File: src/rtl/prng_arbiter.sv
// Round-robin front end that lets N_REQ requesters share one pseudo-random
// generator. One transaction at a time: grant, start pulse, wait for the
// generator busy window, then a one-cycle ack with the result or a timeout.
module prng_arbiter #(
    parameter int N_REQ   = 4,
    parameter int WIDTH   = 8,
    parameter int TIMEOUT = 15
) (
    input  logic                   clk,
    input  logic                   rst_n,
    input  logic [N_REQ-1:0]       req,
    input  logic [N_REQ*WIDTH-1:0] seed,
    input  logic [N_REQ*WIDTH-1:0] seq,
    output logic [N_REQ-1:0]       ack,
    output logic [WIDTH-1:0]       rsp_num,
    output logic                   rsp_err,
    output logic                   prng_start,
    output logic [WIDTH-1:0]       prng_sw,
    output logic [WIDTH-1:0]       prng_seq,
    input  logic                   prng_busy,
    input  logic [WIDTH-1:0]       prng_num,
    output logic                   arb_busy
);
    localparam int IW = $clog2(N_REQ);
    localparam int CW = (TIMEOUT < 1) ? 1 : $clog2(TIMEOUT + 1);

    typedef enum logic [2:0] {IDLE, ISSUE, WAIT_BUSY, WAIT_DONE, RESPOND} state_t;

    state_t state, state_nxt;

    logic [N_REQ-1:0][WIDTH-1:0] seed_v, seq_v;
    logic [IW-1:0]    ptr, win_q, grant_idx;
    logic             grant_vld;
    logic [WIDTH-1:0] seed_q, seq_q, res_q;
    logic             err_q;
    logic [CW-1:0]    cnt;
    logic             timed_out;
    logic             in_flight;

    // slice k of the packed buses sits at bits [k*WIDTH +: WIDTH]
    assign seed_v = seed;
    assign seq_v  = seq;

    assign timed_out = (cnt == CW'(TIMEOUT));
    assign in_flight = (state == ISSUE) || (state == WAIT_BUSY) || (state == WAIT_DONE);

    // round-robin pick: first active request at or after ptr, wrapping
    always_comb begin
        int p;
        p         = 0;
        grant_vld = 1'b0;
        grant_idx = '0;
        for (int i = 0; i < N_REQ; i++) begin
            p = int'(ptr) + i;
            if (p >= N_REQ) p = p - N_REQ;
            if (!grant_vld && req[p]) begin
                grant_vld = 1'b1;
                grant_idx = IW'(p);
            end
        end
    end

    // state register
    always_ff @(posedge clk or negedge rst_n) begin
        if (!rst_n) state <= IDLE;
        else        state <= state_nxt;
    end

    // next state and transaction outputs
    always_comb begin
        state_nxt  = state;
        ack        = '0;
        rsp_num    = '0;
        rsp_err    = 1'b0;
        prng_start = 1'b0;
        prng_sw    = '0;
        prng_seq   = '0;
        arb_busy   = (state != IDLE);
        if (in_flight) begin
            // an all-zero seed would lock the LFSR, so force the LSB
            prng_sw  = (seed_q == '0) ? WIDTH'(1) : seed_q;
            prng_seq = seq_q;
        end
        case (state)
            IDLE:      if (grant_vld && !prng_busy) state_nxt = ISSUE;
            ISSUE: begin
                prng_start = 1'b1;
                state_nxt  = WAIT_BUSY;
            end
            WAIT_BUSY: if (prng_busy || timed_out) state_nxt = prng_busy ? WAIT_DONE : RESPOND;
            WAIT_DONE: if (!prng_busy) state_nxt = RESPOND;
            RESPOND: begin
                ack[win_q] = 1'b1;
                rsp_num    = res_q;
                rsp_err    = err_q;
                state_nxt  = IDLE;
            end
            default:   state_nxt = IDLE;
        endcase
    end

    // grant capture, timeout counter and result latch
    always_ff @(posedge clk or negedge rst_n) begin
        if (!rst_n) begin
            ptr    <= '0;
            win_q  <= '0;
            seed_q <= '0;
            seq_q  <= '0;
            res_q  <= '0;
            err_q  <= 1'b0;
            cnt    <= '0;
        end else begin
            case (state)
                IDLE: if (grant_vld && !prng_busy) begin
                    win_q  <= grant_idx;
                    seed_q <= seed_v[grant_idx];
                    seq_q  <= seq_v[grant_idx];
                    ptr    <= (grant_idx == IW'(N_REQ - 1)) ? '0 : grant_idx + 1'b1;
                end
                ISSUE: cnt <= '0;
                WAIT_BUSY: if (!prng_busy) begin
                    if (timed_out) begin
                        err_q <= 1'b1;
                        res_q <= '0;
                    end else begin
                        cnt <= cnt + 1'b1;
                    end
                end
                WAIT_DONE: if (!prng_busy) begin
                    res_q <= prng_num;
                    err_q <= 1'b0;
                end
                default: ;
            endcase
        end
    end

endmodule
File: config.mk
export PLATFORM = asap7
export DESIGN_NAME = prng_arbiter
export DESIGN_NICKNAME = d
export VERILOG_FILES = /design/src/rtl/prng_arbiter.sv
export SDC_FILE = /design/constraint.sdc
export NUM_CORES = 1
export LEC_CHECK = 0
export BUFFER_PORTS_ARGS = -buffer_cell BUFx2_ASAP7_75t_R
export CORE_UTILIZATION = 56
export CORNER = WC
export CTS_CLUSTER_DIAMETER = 5
export DETAILED_ROUTE_END_ITERATION = 12
export PLACE_DENSITY_LB_ADDON = 0.08
export SLEW_MARGIN = 40
export SYNTH_ARGS = -nofsm -noshare
export SYNTH_HDL_FRONTEND = slang
export SYNTH_SLANG_ARGS = --single-unit
File: constraint.sdc
# times in ps, capacitances in fF
create_clock -name clk -period 707 [get_ports clk]
set_input_delay 141.4 -clock clk [delete_from_list [all_inputs] [get_ports clk]]
set_output_delay 141.4 -clock clk [all_outputs]
set_load 1 [all_outputs]
[After elaboration in Yosys (flattened, before gate mapping)]
Index checks and enable logic that the tools add are counted.
Word-level totals
  register bits after elaboration: 36
  output and inout port bits: 31
Operators by class
  add/subtract/negate cells: 9
  magnitude comparators: 11
  eq/ne operators: 12
  mux-type cells: 54
  reductions and logical operators: 21
Operators with widths (count)
  $lt 32x4->1 const B: 4
  $mux 32: 4
  $mux 8: 9
  $bmux 8 s2: 2
  $mux 1: 18
  $pmux 8 s2: 1
  $mux 3: 4
  $mux 4: 3
  $pmux 3 s4: 1
  $sub 3x3->4 const B: 3
  $mux 2: 5
  $ne 2x2->1 const B: 5
  $ge 3x3->1 const B: 3
  $bmux 1 s2: 4
  $logic_not 8->1: 1
  $pmux 4 s2: 1
  $add 2x2->3 const B: 2
  $eq 3x2->1 const B: 2
  $lt 2x3->1 const B: 2
  $reduce_and 3->1: 2
  $logic_and 1x1->1: 5
  $add 4x1->4 const B: 1
  $eq 4x4->1 const B: 1
  $logic_not 1->1: 4
  other kinds (17): 20

[Longest topological paths before layout]
Gate-level depths: netlist of run 1.
  depth after elaboration: 18
  gate-level depth with buffers: 8

[Least setup slack after synthesis of run 1]
OpenSTA, ideal clock, no wires.
  kind: input -> register
  start: in req[0]
  end: reg seed_q[0]
  setup time: 32.4 ps
  data arrival time: 426.7 ps
  data required time: 674.6 ps
  setup slack: 247.9 ps
  stages: 8
  path buffers: 3
  cell sequence: NAND2x1 AO21x1 OA211x2 BUFx6f NAND2x1 BUFx2 OA211x2 BUFx6f
On the way
  word-level cells in the longest chain between the ends: 15
  elaborated cells on any way between the ends: 30
RTL lines
  start: declaration: line 11  | input logic [N_REQ-1:0] req,
  $bmux 1 s2: line 56  | if (!grant_vld && req[p]) begin
  $mux 1 (implied by the code) (2 in series): line 56
  $mux 1: line 56
  $logic_not 1->1: line 56
  $logic_and 1x1->1: line 56
  $mux 1: line 56
  $logic_not 1->1: line 56
  $logic_and 1x1->1: line 56
  $mux 1: line 56
  $logic_not 1->1: line 56
  $logic_and 1x1->1: line 56
  $mux 2 or $mux 1 (tied branches): line 56
  $bmux 8 s2 or $logic_and 1x1->1 (tied branches): line 116, 114
  $mux 8 (implied by the code) or $reduce_and 2->1 (tied branches)
  end signal: assignment: line 116  | seed_q <= seed_v[grant_idx];
  end: declaration: line 34  | logic [WIDTH-1:0] seed_q, seq_q, res_q;
Parallel ways exist; a longest one is shown, timed or not. The select of a mux whose other input is x is not followed.
A chain may end at the register's enable or synchronous reset.

[Worst setup path in the final report of run 1]
  start: reg state[1]
  end: out prng_sw[7]
On the way
  word-level cells in the longest chain between the ends: 4
  elaborated cells on any way between the ends: 6
RTL lines
  start: declaration: line 29  | state_t state, state_nxt;
  start signal: assignment: line 66  | else state <= state_nxt;
  $eq 3x1->1 or $eq 3x2->1 (tied branches): line 45  | assign in_flight = (state == ISSUE) || (state == WAIT_BUSY) || (state == WAIT_DONE);
  $logic_or 1x1->1: line 45
  $logic_or 1x1->1 (*): line 45
  $mux 8 (*): line 79  | if (in_flight) begin
  end: declaration: line 18  | output logic [WIDTH-1:0] prng_sw,
Every way passes the cells marked *; elsewhere a longest branch is shown, timed or not.

==> impl_results.md, run 1 <==
* Wirelength per Cell at about 1.8 um
* Clock sink total at 36
* Grt total ovfl at 0
* DRT Pass-1 Iters at 4
* Cell Pwr Density at 6320 nW/um^2
* Num CTS Buffers at 5
* Synth area leader: DFFASRHQNx1
* Post-route ant nets at 0
* Clock transition at the registers of the reported paths at roughly 49 ps
* CTS HTree Levels at 2
* Via-to-Cell Ratio at a little under 7
* Startpoint Class: register
* Clk_skew at roughly 7.4 ps
* Period utilisation layout at 83.8%
* Slowest Stage Delay on Critical Path at between 100 and 150 ps
* Final Util at ~70%
* Post-route insts no fill at 500
* CP Max Fanout at 8
* Yosys Warn Count at 1
* Final hold slack at 78.4 ps
* Post-route cell area at about 50 sq um
* Library cells used by synthesis at 26
* Final #Nets at 517
* Setup WS post-layout at 115 ps
* Post-synth top flop: DFFASRHQNx1
* Worst path cell trace: NAND2x1 > NAND2x1 > BUFx3 > BUFx3 > NOR2x1 > BUFx2
* #FFs+latches synth at 36
* Cells after synthesis at about 320
* DRT Wirelength at 911 um
* CTS tree: built
* IO buf count at roughly 110
* Post-synth ARST share at 100%
* Diodes inserted at 0
* Area growth syn-to-layout at 19.7%
* CP Buf/Inv Count at 3
* Slew headroom at 47.9%
* DR vias at roughly 3500
* All-Layer GR Usage at 10.1%
* CORE AREA at 71.4 sq um
* Crit. End Element: output port
* Dpl cell area at ~49 sq um
* Final Hold Vio Count at 0
* Leak at between 400 and 500 nW
* Setup Viol. Count Final at 0
* Max-cap violations at 0
* Place WS at 150 ps
* Gpl congestion at between 0.5 and 0.6
* Average cell area after synthesis at around 0.13 sq um
* Core Rows at 31
* Top cell type's share of synthesized area at between 30% and 40%
* CP arrival at around 450 ps
* CP Class: register to output port
* I/O pin count at 110
* Pin count of the biggest net entering global routing at 37
* Critical-path top delay cell: DFFASRHQNx1
* Fmax at ~1.7 GHz
* WP data required at between 500 and 600 ps
* Status: finished clean
* Die H at between 10 and 15 um
* Top-count cell post-synth: OA211x2
* Placed cell count at around 490
* Setup bufs post-CTS at 0
* Final Critical Period at between 500 and 600 ps
* Hpwl dp at just over 700 um
* Slew Limit Fails at 0
* Vias in the first global route at between 3000 and 4000
* Worst VDD drop at about 1500 uV
* Skew-Pair Late Insertion Delay at 77 ps
* Resized cells post-CTS at 0
* CP delay by family, top: flip-flops
* Post-synthesis sequential area ratio at between 30 and 40%
* RSZ-0062 raised after global routing: false
* Synth top area cells: DFFASRHQNx1 (33%), OA211x2 (19%), AO21x1 (7.0%)
* Worst min-delay path category: primary input to asynchronous set/reset pin
* DIE WIDTH at 10.6 um
* Setup TNS at 0 ps
* Synth Cell Area at roughly 40 sq um
* Most instantiated cells after synthesis: OA211x2 (66), DFFASRHQNx1 (36), AO21x1 (33)
* Die area at ~110 sq um
* CTS hold repair buffers at 0
* DRC violation count after routing at 0
* Fraction of layout cells with a size suffix above 1 at about half
* Clock buffer depth at 2
* Initial DRC count at between 100 and 150
* Initial core utilization at 57.7%
* PnR Total Power at roughly 0.31 mW
* Worst Tran Pin Value at between 150 and 200 ps
* Root Driver: BUFx2
* First-pass GRT wire length at approximately 1.5 mm
==> sequential cells by signal, indices dropped and copies added (netlist names) <==
| register | cells |
|---|---|
| err_q | 1 |
| seed_q | 8 |
| seq_q | 8 |
| res_q | 8 |
| state | 3 |
| cnt | 4 |
| win_q | 2 |
| ptr | 2 |
==> placed cells by master (no fill, tap or decap), types with 3 or more instances in the layout <==
| cell type | n |
|---|---|
| DFFASRHQNx1 | 36 |
| AND3x1 | 17 |
| NAND2x1 | 22 |
| BUFx2 | 119 |
| OR2x2 | 9 |
| AND2x2 | 11 |
| TIEHIx1 | 36 |
| AOI21x1 | 3 |
| OR3x1 | 4 |
| BUFx3 | 4 |
| OA211x2 | 66 |
| OR4x1 | 18 |
| OA21x2 | 4 |
| INVx1 | 23 |
| NOR2x1 | 17 |
| AND4x1 | 4 |
| AO21x1 | 33 |
==> final cells by class <==
type	count	area [sq um]
fillers	402	22.0
inverters	25	1.12
tie cells	36	1.57
flip-flops and latches	36	13.6
multi-input cells	216	21.8
well taps	62	1.81
clock buffers	7	0.714
repair buffers	118	8.66
==> cell families (layout without fill, tap and decap cells) <==
family / after synthesis / count (layout) / synth area share (%)
flip-flops: 36 / 36 / 33.1
buffers and inverters: 68 / 150 / 13.9
other: 1 / 36 / 0.106
AO/OA/AOI/OAI: 112 / 112 / 29.8
AND/OR/NAND/NOR: 103 / 103 / 22.7
XOR/XNOR: 1 / 1 / 0.389
==> power by group <==
part | switching [mW] | total [mW] | leakage [nW] | internal (mW)
clock | 0.0145 | 0.0276 | 11.3 | 0.0131
combinational | 0.0881 | 0.188 | 395 | 0.0992
sequential | 0.0208 | 0.0969 | 86.9 | 0.0760
total | 0.123 | 0.312 | 493 | 0.188
==> worst paths after layout <==
path	start	endpoint	slack, ps	depth (start not counted)
max in group asynchronous	rst_n	seq_q[4]	583	1
worst min-delay path	rst_n	seed_q[5]	78	1
worst max register to register	ptr[1]	seed_q[0]	207	5
worst max-delay path	state[1]	prng_sw[7]	115	6
min in group clk	cnt[3]	cnt[3]	85	1
worst min register to register	cnt[3]	cnt[3]	85	1
==> routing by layer <==
layer	global-route usage, %	vias to the layer above	routed length, um
M7	0	-	0
M6	0	0	0
M5	3.42	0	38
M4	4.78	44	147
M3	18.4	298	404
M2	23.0	1784	320
M1	-	1343	-
(Power assumes the default switching activity.)
==> run 2, diff against run 1 <==
Settings changed: ABC_AREA from default to 1, CORE_UTILIZATION 56 to 48.
Clock period 707 ps to 500 ps, I/O delays scaled along.
==> run 2 against run 1 <==
  * The flow now finishes with violations (setup timing)
  * Die area rose by 26%
  * Hold slack got worse by 42 ps
  * Non-clock buffer count rose by 37
  * Cell count rose by 27%
  * Flip-flop and latch count did not move
  * Synthesized cell count rose by 21%
  * Clock skew fell by 1.1 ps
  * Critical endpoint is now seq_q[4]
  * Critical path depth rose by 6
==> impl_results.md, run 2 <==
* CP Launch Point: ptr[0]
* Via-to-Cell Ratio at 5.90 (-15%)
* Final hold slack at 36.0 ps (-42.4 ps)
* Slew Limit Fails at 0 (unchanged)
* GRT M4 Usage at 3.29% (-1.5 points)
* GR Util M3 at 16.6% (-1.8 points)
* Final Hold Vio Count at 0 (unchanged)
* Area growth syn-to-layout at 36.3%
* CP arrival at 580 ps (+129 ps)
* Synth Cell Area at 46.6 sq um (+13%)
* Failing checks: setup timing
* Clk_skew at 6.32 ps (-1.11 ps)
* Gpl congestion at 0.542 (-2.5%)
* Final #Nets at 642 (+24%)
* Die area at 141 sq um (+26%)
* CP Max Fanout at 15 (+7)
* Synth area leader: DFFASRHQNx1
* First-pass GRT wire length at 1.65 mm (+13%)
* Clock buffer depth at 2 (unchanged)
* Top cell type's share of synthesized area at 29.3% (-3.8 points)
* Final Critical Period at between 500 and 600 ps
* I/O pin count at 110 (unchanged)
* Final Util at 66.5% (-2.6 points)
* Fill count at 548 (+36%)
* Grt total ovfl at 0 (unchanged)
* M4 wire len at 125 um (-15%)
* Post-route insts no fill at 635 (+27%)
* WP data required at 551 ps (-14 ps)
* Post-route cell area at 63.5 sq um (+29%)
* Most instantiated cells after synthesis: NOR2x1 (73), INVx1 (46), OAI21x1 (40)
* Register area at 13.6 sq um (unchanged)
* DRT Pass-1 Iters at 3 (-1)
* Most frequent cells in the layout: BUFx2 (135), NOR2x1 (58), INVx1 (46)
* Crit. End Element: register
* Multi-input gate area at 30.2 sq um (+38%)
* Top-count cell post-synth: NOR2x1
* CTS tree: built
* Worst Tran Pin Value at 167 ps (+0.790 ps)
* Library cells used by synthesis at 27 (+3.8%)
* Startpoint Class: register
* Placed cell count at 618 (+25%)
* Core Rows at 36 (+16%)
* DR vias at 3744 (+7.9%)
* Skew-Pair Late Insertion Delay at 76 ps (about the same)
* M3 WL at 479 um (+19%)
* Grt peak-use layer: M2
* Biggest regs: res_q: 8 flops, seed_q: 8 flops, seq_q: 8 flops
* Initial DRC count at 35 (-74%)
* DRT Wirelength at 1.05 mm (+15%)
* Worst r2r src: ptr[0]
* Worst path cell trace: BUFx6f > BUFx6f > XNOR2x2 > NAND2x1 > NAND2x1 > NOR2x1 > OAI21x1 > BUFx10 > NOR2x1 > OAI21x1 > NAND2x1 > OAI21x1
* Max-cap violations at 0 (unchanged)
* Setup WS post-layout at -28.4 ps (-143 ps)
* Post-synth ARST share at 100% (unchanged)
* Post-synth top flop: DFFASRHQNx1
* Root Driver: BUFx2
* Die H at 11.9 um (+12%)
* DRC violation count after routing at 0 (unchanged)
* Setup Viol. Count Final at 18 (+18)
* CP Class: register to register
* Dpl cell area at 60.3 sq um (+24%)
* Cells after synthesis at 387 (+21%)
* Post-route ant nets at 0 (unchanged)
* Slowest Stage Delay on Critical Path at 108 ps (-28 ps)
* Fraction of layout cells with a size suffix above 1 at 43.2% (-7.3 points)
* CTS hold repair buffers at 0 (unchanged)
* CORE AREA at 95.5 sq um (+34%)
* Slew headroom at 47.7% (-0.25 points)
* Clock transition at the registers of the reported paths at 47 ps (-2 ps)
* Vias in the first global route at 3653 (+17%)
* Yosys Warn Count at 1 (unchanged)
* Worst min-delay path category: primary input to asynchronous set/reset pin
* Num CTS Buffers at 5 (unchanged)
* Wirelength per Cell at 1.65 um (-9.3%)
* M2 WL at 399 um (+25%)
* Pin count of the biggest net entering global routing at 37 (unchanged)
* Clock sink total at 36 (unchanged)
* DIE WIDTH at 11.9 um (+12%)
* Synth top area cells: DFFASRHQNx1 (29%), NOR2x1 (14%), OAI21x1 (10%)
* IO buf count at 109 (unchanged)
* Status: complete, but fails checks
* Critical-path top delay cell: DFFASRHQNx1
* Commonest non-fill, non-tap cell in the layout: BUFx2
* Hpwl dp at 855 um (+19%)
* #FFs+latches synth at 36 (unchanged)
* Period utilisation layout at 106%
* Diodes inserted at 0 (unchanged)
* All-Layer GR Usage at 9.04% (-1.0 points)
* RSZ-0062 raised after global routing: true
* Initial core utilization at 48.8% (-8.9 points)
* CTS HTree Levels at 2 (unchanged)
* Post-synthesis sequential area ratio at 29.3% (-3.8 points)
* Average cell area after synthesis at 0.120 sq um (-6.2%)
* M2 Use GR at 22.2% (-0.79 points)
* Fmax at between 1.5 and 2 GHz
-- run 2: cell types whose count changed in the layout (fill, tap and decap cells not counted), moves of 11 or more --
cell	previous run	this run
AOI21x1	3	28
AO21x1	33	4
NAND2x1	22	35
INVx1	23	46
AND2x2	11	33
OR4x1	18	0
OAI21x1	2	40
OA211x2	66	1
BUFx6f	0	11
NOR2x2	0	18
BUFx2	119	135
NOR2x1	17	58
NOR3x1	0	16
-- run 2: cells by family after synthesis --
family / count (synthesis) / synth area share [%]
and+or+nand+nor: 192 / 39.4
other: 1 / 0.0938
xor gates and xnor gates: 2 / 0.688
buffers and inverters: 68 / 8.57
AOI/OAI and AO/OA: 88 / 22.0
DFF: 36 / 29.3
-- run 2: cell type report --
cell class | count | area share (%)
clock buffers | 7 | 1.01
repair buffers | 155 | 20.9
multi-input cells | 282 | 47.5
inverters | 47 | 3.33
flip-flops and latches | 36 | 21.5
well taps | 72 | 3.30
tie cells | 36 | 2.48
-- run 2: what timing repair did --
item | CTS | global route
resized for setup | 7 | 32
setup buffers | 2 | 4
cloned | 0 | 4
pin swaps | 0 | 6
setup endpoints to repair | 33 | 35
-- run 2: final timing paths --
kind,end,slack [ps],cells past startpoint
min reg2reg,err_q,83,1
max reg2reg,seq_q[4],-28,12
max,seq_q[4],-28,12
min in group clk,res_q[2],47,2
max in group asynchronous,res_q[3],416,1
min,cnt[3],36,1
-- run 2: through the flow --
stage / TNS [ps] / worst slack (ps)
3_5_place_dp: -548 / -39.3
5_1_grt: -793 / -49.7
2_1_floorplan: -158 / -11.6
4_1_cts: -433 / -29.5
6_report: -438 / -28.4
3_3_place_gp: -498 / -37.0
-- run 2: routing by layer --
| metal | vias up | part of all wire [%] |
|---|---|---|
| M1 | 1534 | - |
| M3 | 209 | 46 |
| M5 | 0 | 4.4 |
| M7 | - | 0 |
| M4 | 51 | 12 |
| M2 | 1950 | 38 |
| M6 | 0 | 0 |
-- run 2: worst max-delay path, delay by kind of cell (launching register included) --
family                 cells  cell delay [ps]
AO/OA/AOI/OAI              3               88
XOR/XNOR                   1               52
buffers and inverters      3              131
flip-flops                 1              108
AND/OR/NAND/NOR            5              121
Power of run 2 is not shown: default switching activity piles up to over one toggle a cycle in this logic, so the estimate is an artifact.
==> run 3, diff against run 2 <==
==> constraint.sdc (replaced) <==
# times in ps, capacitances in fF
create_clock -name clk -period 500 [get_ports clk]
set_input_delay 50 -clock clk [delete_from_list [all_inputs] [get_ports clk]]
set_output_delay 50 -clock clk [all_outputs]
set_load 1 [all_outputs]
==> run 3 against run 2 <==
  * The run still ends with setup timing unresolved
  * Hold slack lost 27 ps
  * Register-to-register slack improved by 13 ps
  * Cell count increased by 2.4%
  * First-iteration DRC count increased by 29%
  * Fmax rose by 2.6%
  * Critical path depth grew 1
  * Global-route usage up 0.35 points
  * Routed wire length grew 3.0%
  * Clock skew grew 1.2 ps
  * Cell area grew 1.4%
  * Via count rose by 2.5%
  * Die area unchanged
  * Critical path type unchanged
==> impl_results.md, run 3 (synthesis results as in run 2) <==
* Most frequent cells in the layout: BUFx2 (147), NOR2x1 (56), INVx1 (45)
* Period utilisation layout at 103% (-2.7 points)
* R2R cell count at 13 (+1)
* Reg2reg end: seed_q[4]
* CP delay by family, top: buffers and inverters
* Clock transition at the registers of the reported paths at 51 ps (+4 ps)
* Die area at 141 sq um (unchanged)
* Post-route ant nets at 0 (unchanged)
* Die H at 11.9 um (unchanged)
* DIE WIDTH at 11.9 um (unchanged)
* Final Critical Period at 515 ps (-13.4 ps)
* Via-to-Cell Ratio at 5.90 (+0.12%)
* Biggest regs: res_q: 8 flops, seed_q: 8 flops, seq_q: 8 flops
* Initial DRC count at 45 (+29%)
* DRC violation count after routing at 0 (unchanged)
* Post-route insts no fill at 650 (+2.4%)
* Placed cell count at 620 (+0.32%)
* Gpl congestion at 0.556 (+2.6%)
* Status: complete, but fails checks
* Fraction of layout cells with a size suffix above 1 at 44.8% (+1.6 points)
* CP arrival at 567 ps (-13 ps)
* DRT Wirelength at 1.08 mm (+3.0%)
* Hpwl dp at 853 um (-0.20%)
* WP data required at 552 ps (about the same)
* CP dominant cell by count: OAI21x1
* Clk_skew at 7.55 ps (+1.24 ps)
* CTS tree: built
* DR vias at 3837 (+2.5%)
* Skew-Pair Late Insertion Delay at 78 ps (+3 ps)
* Num CTS Buffers at 5 (unchanged)
* CP Max Fanout at 19 (+4)
* Pin count of the biggest net entering global routing at 37 (unchanged)
* Clock buffer depth at 2 (unchanged)
* Setup Viol. Count Final at 17 (-1)
* Slew Limit Fails at 0 (unchanged)
* Worst path cell trace: BUFx6f > BUFx6f > NAND2x1 > NAND2x1 > NOR2x1 > OAI21x1 > NAND2x2 > OAI21x1 > BUFx10 > BUFx3 > NOR2x2 > NOR3x1 > OAI21x1
* Crit path depth at 13 (+1)
* Diodes inserted at 0 (unchanged)
* Worst min-delay path category: primary input to register
* FF-to-FF setup slack at -15 ps (+13 ps)
* DRT Pass-1 Iters at 2 (-1)
* Core Rows at 36 (unchanged)
* All-Layer GR Usage at 9.39% (+0.35 points)
* Vias in the first global route at 3727 (+2.0%)
* Wirelength per Cell at 1.66 um (+0.58%)
* Grt total ovfl at 0 (unchanged)
* Final #Nets at 656 (+2.2%)
* CP Launch Point: ptr[0]
* RSZ-0062 raised after global routing: true
* Worst Tran Pin Value at 127 ps (-40.6 ps)
* IO buf count at 109 (unchanged)
* Crit. End Element: register
* CTS HTree Levels at 2 (unchanged)
* Startpoint Class: register
* End of the critical path: seed_q[4]
* Slowest Stage Delay on Critical Path at 101 ps (-6 ps)
* Slew headroom at 60.4% (+13 points)
* First-pass GRT wire length at 1.71 mm (+3.1%)
* Max-cap violations at 0 (unchanged)
* Area growth syn-to-layout at 38.2%
* Critical-path top delay cell: DFFASRHQNx1
* Final Hold Vio Count at 0 (unchanged)
* Worst r2r src: ptr[0]
* Fmax at 1.94 GHz (+2.6%)
* CORE AREA at 95.5 sq um (unchanged)
* Initial core utilization at 48.8% (unchanged)
* Commonest non-fill, non-tap cell in the layout: BUFx2
* Root Driver: BUFx2
* Setup WS post-layout at -15.1 ps (+13.4 ps)
* Setup TNS at -195 ps (+243 ps)
* CP Buf/Inv Count at 4 (+1)
* CP Class: register to register
* Clock sink total at 36 (unchanged)
* I/O pin count at 110 (unchanged)
* Failing checks: setup timing
[run 3: layout make-up]
class | instances | area (sq um)
clock buffers | 7 | 0.642
tie cells | 36 | 1.57
well taps | 72 | 2.10
inverters | 47 | 2.11
multi-input cells | 282 | 30.0
fillers | 551 | 31.1
clock inverters | 1 | 0.0729
flip-flops and latches | 36 | 13.6
repair buffers | 169 | 14.3
[run 3: how the worst min path moves through the flow]
stage | start | end | depth (start not counted)
after floorplan | rst_n | cnt[0] | 0
after global placement | cnt[3] | cnt[3] | 1
after detailed placement | rst_n | ptr[0] | 1
after CTS | prng_busy | state[0] | 2
after global routing | prng_busy | state[0] | 2
final | prng_busy | state[0] | 2
[run 3: metrics by stage]
stage          instance area, sq um  hold slack [ps]  util, %  setup WS [ps]
6_report                       64.4             9.51     67.5          -15.1
3_5_place_dp                   60.6             83.3     63.4          -25.8
3_3_place_gp                   60.6             82.7     63.4          -21.6
5_1_grt                        64.4             5.95     67.5          -40.6
2_1_floorplan                  49.2             21.8        -          -11.6
4_1_cts                        63.1             9.24     66.1          -12.8
[run 3: routing by layer]
metal	wire length, um	vias up	track usage (%)
M2	415	1990	23.1
M3	495	230	17.6
M5	44	0	2.20
M6	0	0	0
M4	125	53	3.26
M7	0	-	0
M1	-	1564	-
[run 3: repair_timing]
item	4_1_cts	5_1_grt
cloned	2	2
hold buffers	9	2
endpoints found under the setup margin	18	19
endpoints found under the hold margin	44	1
pin swaps	0	1
gates resized for setup	21	9
setup buffers	2	3
Power of run 3 is left out for the same reason.
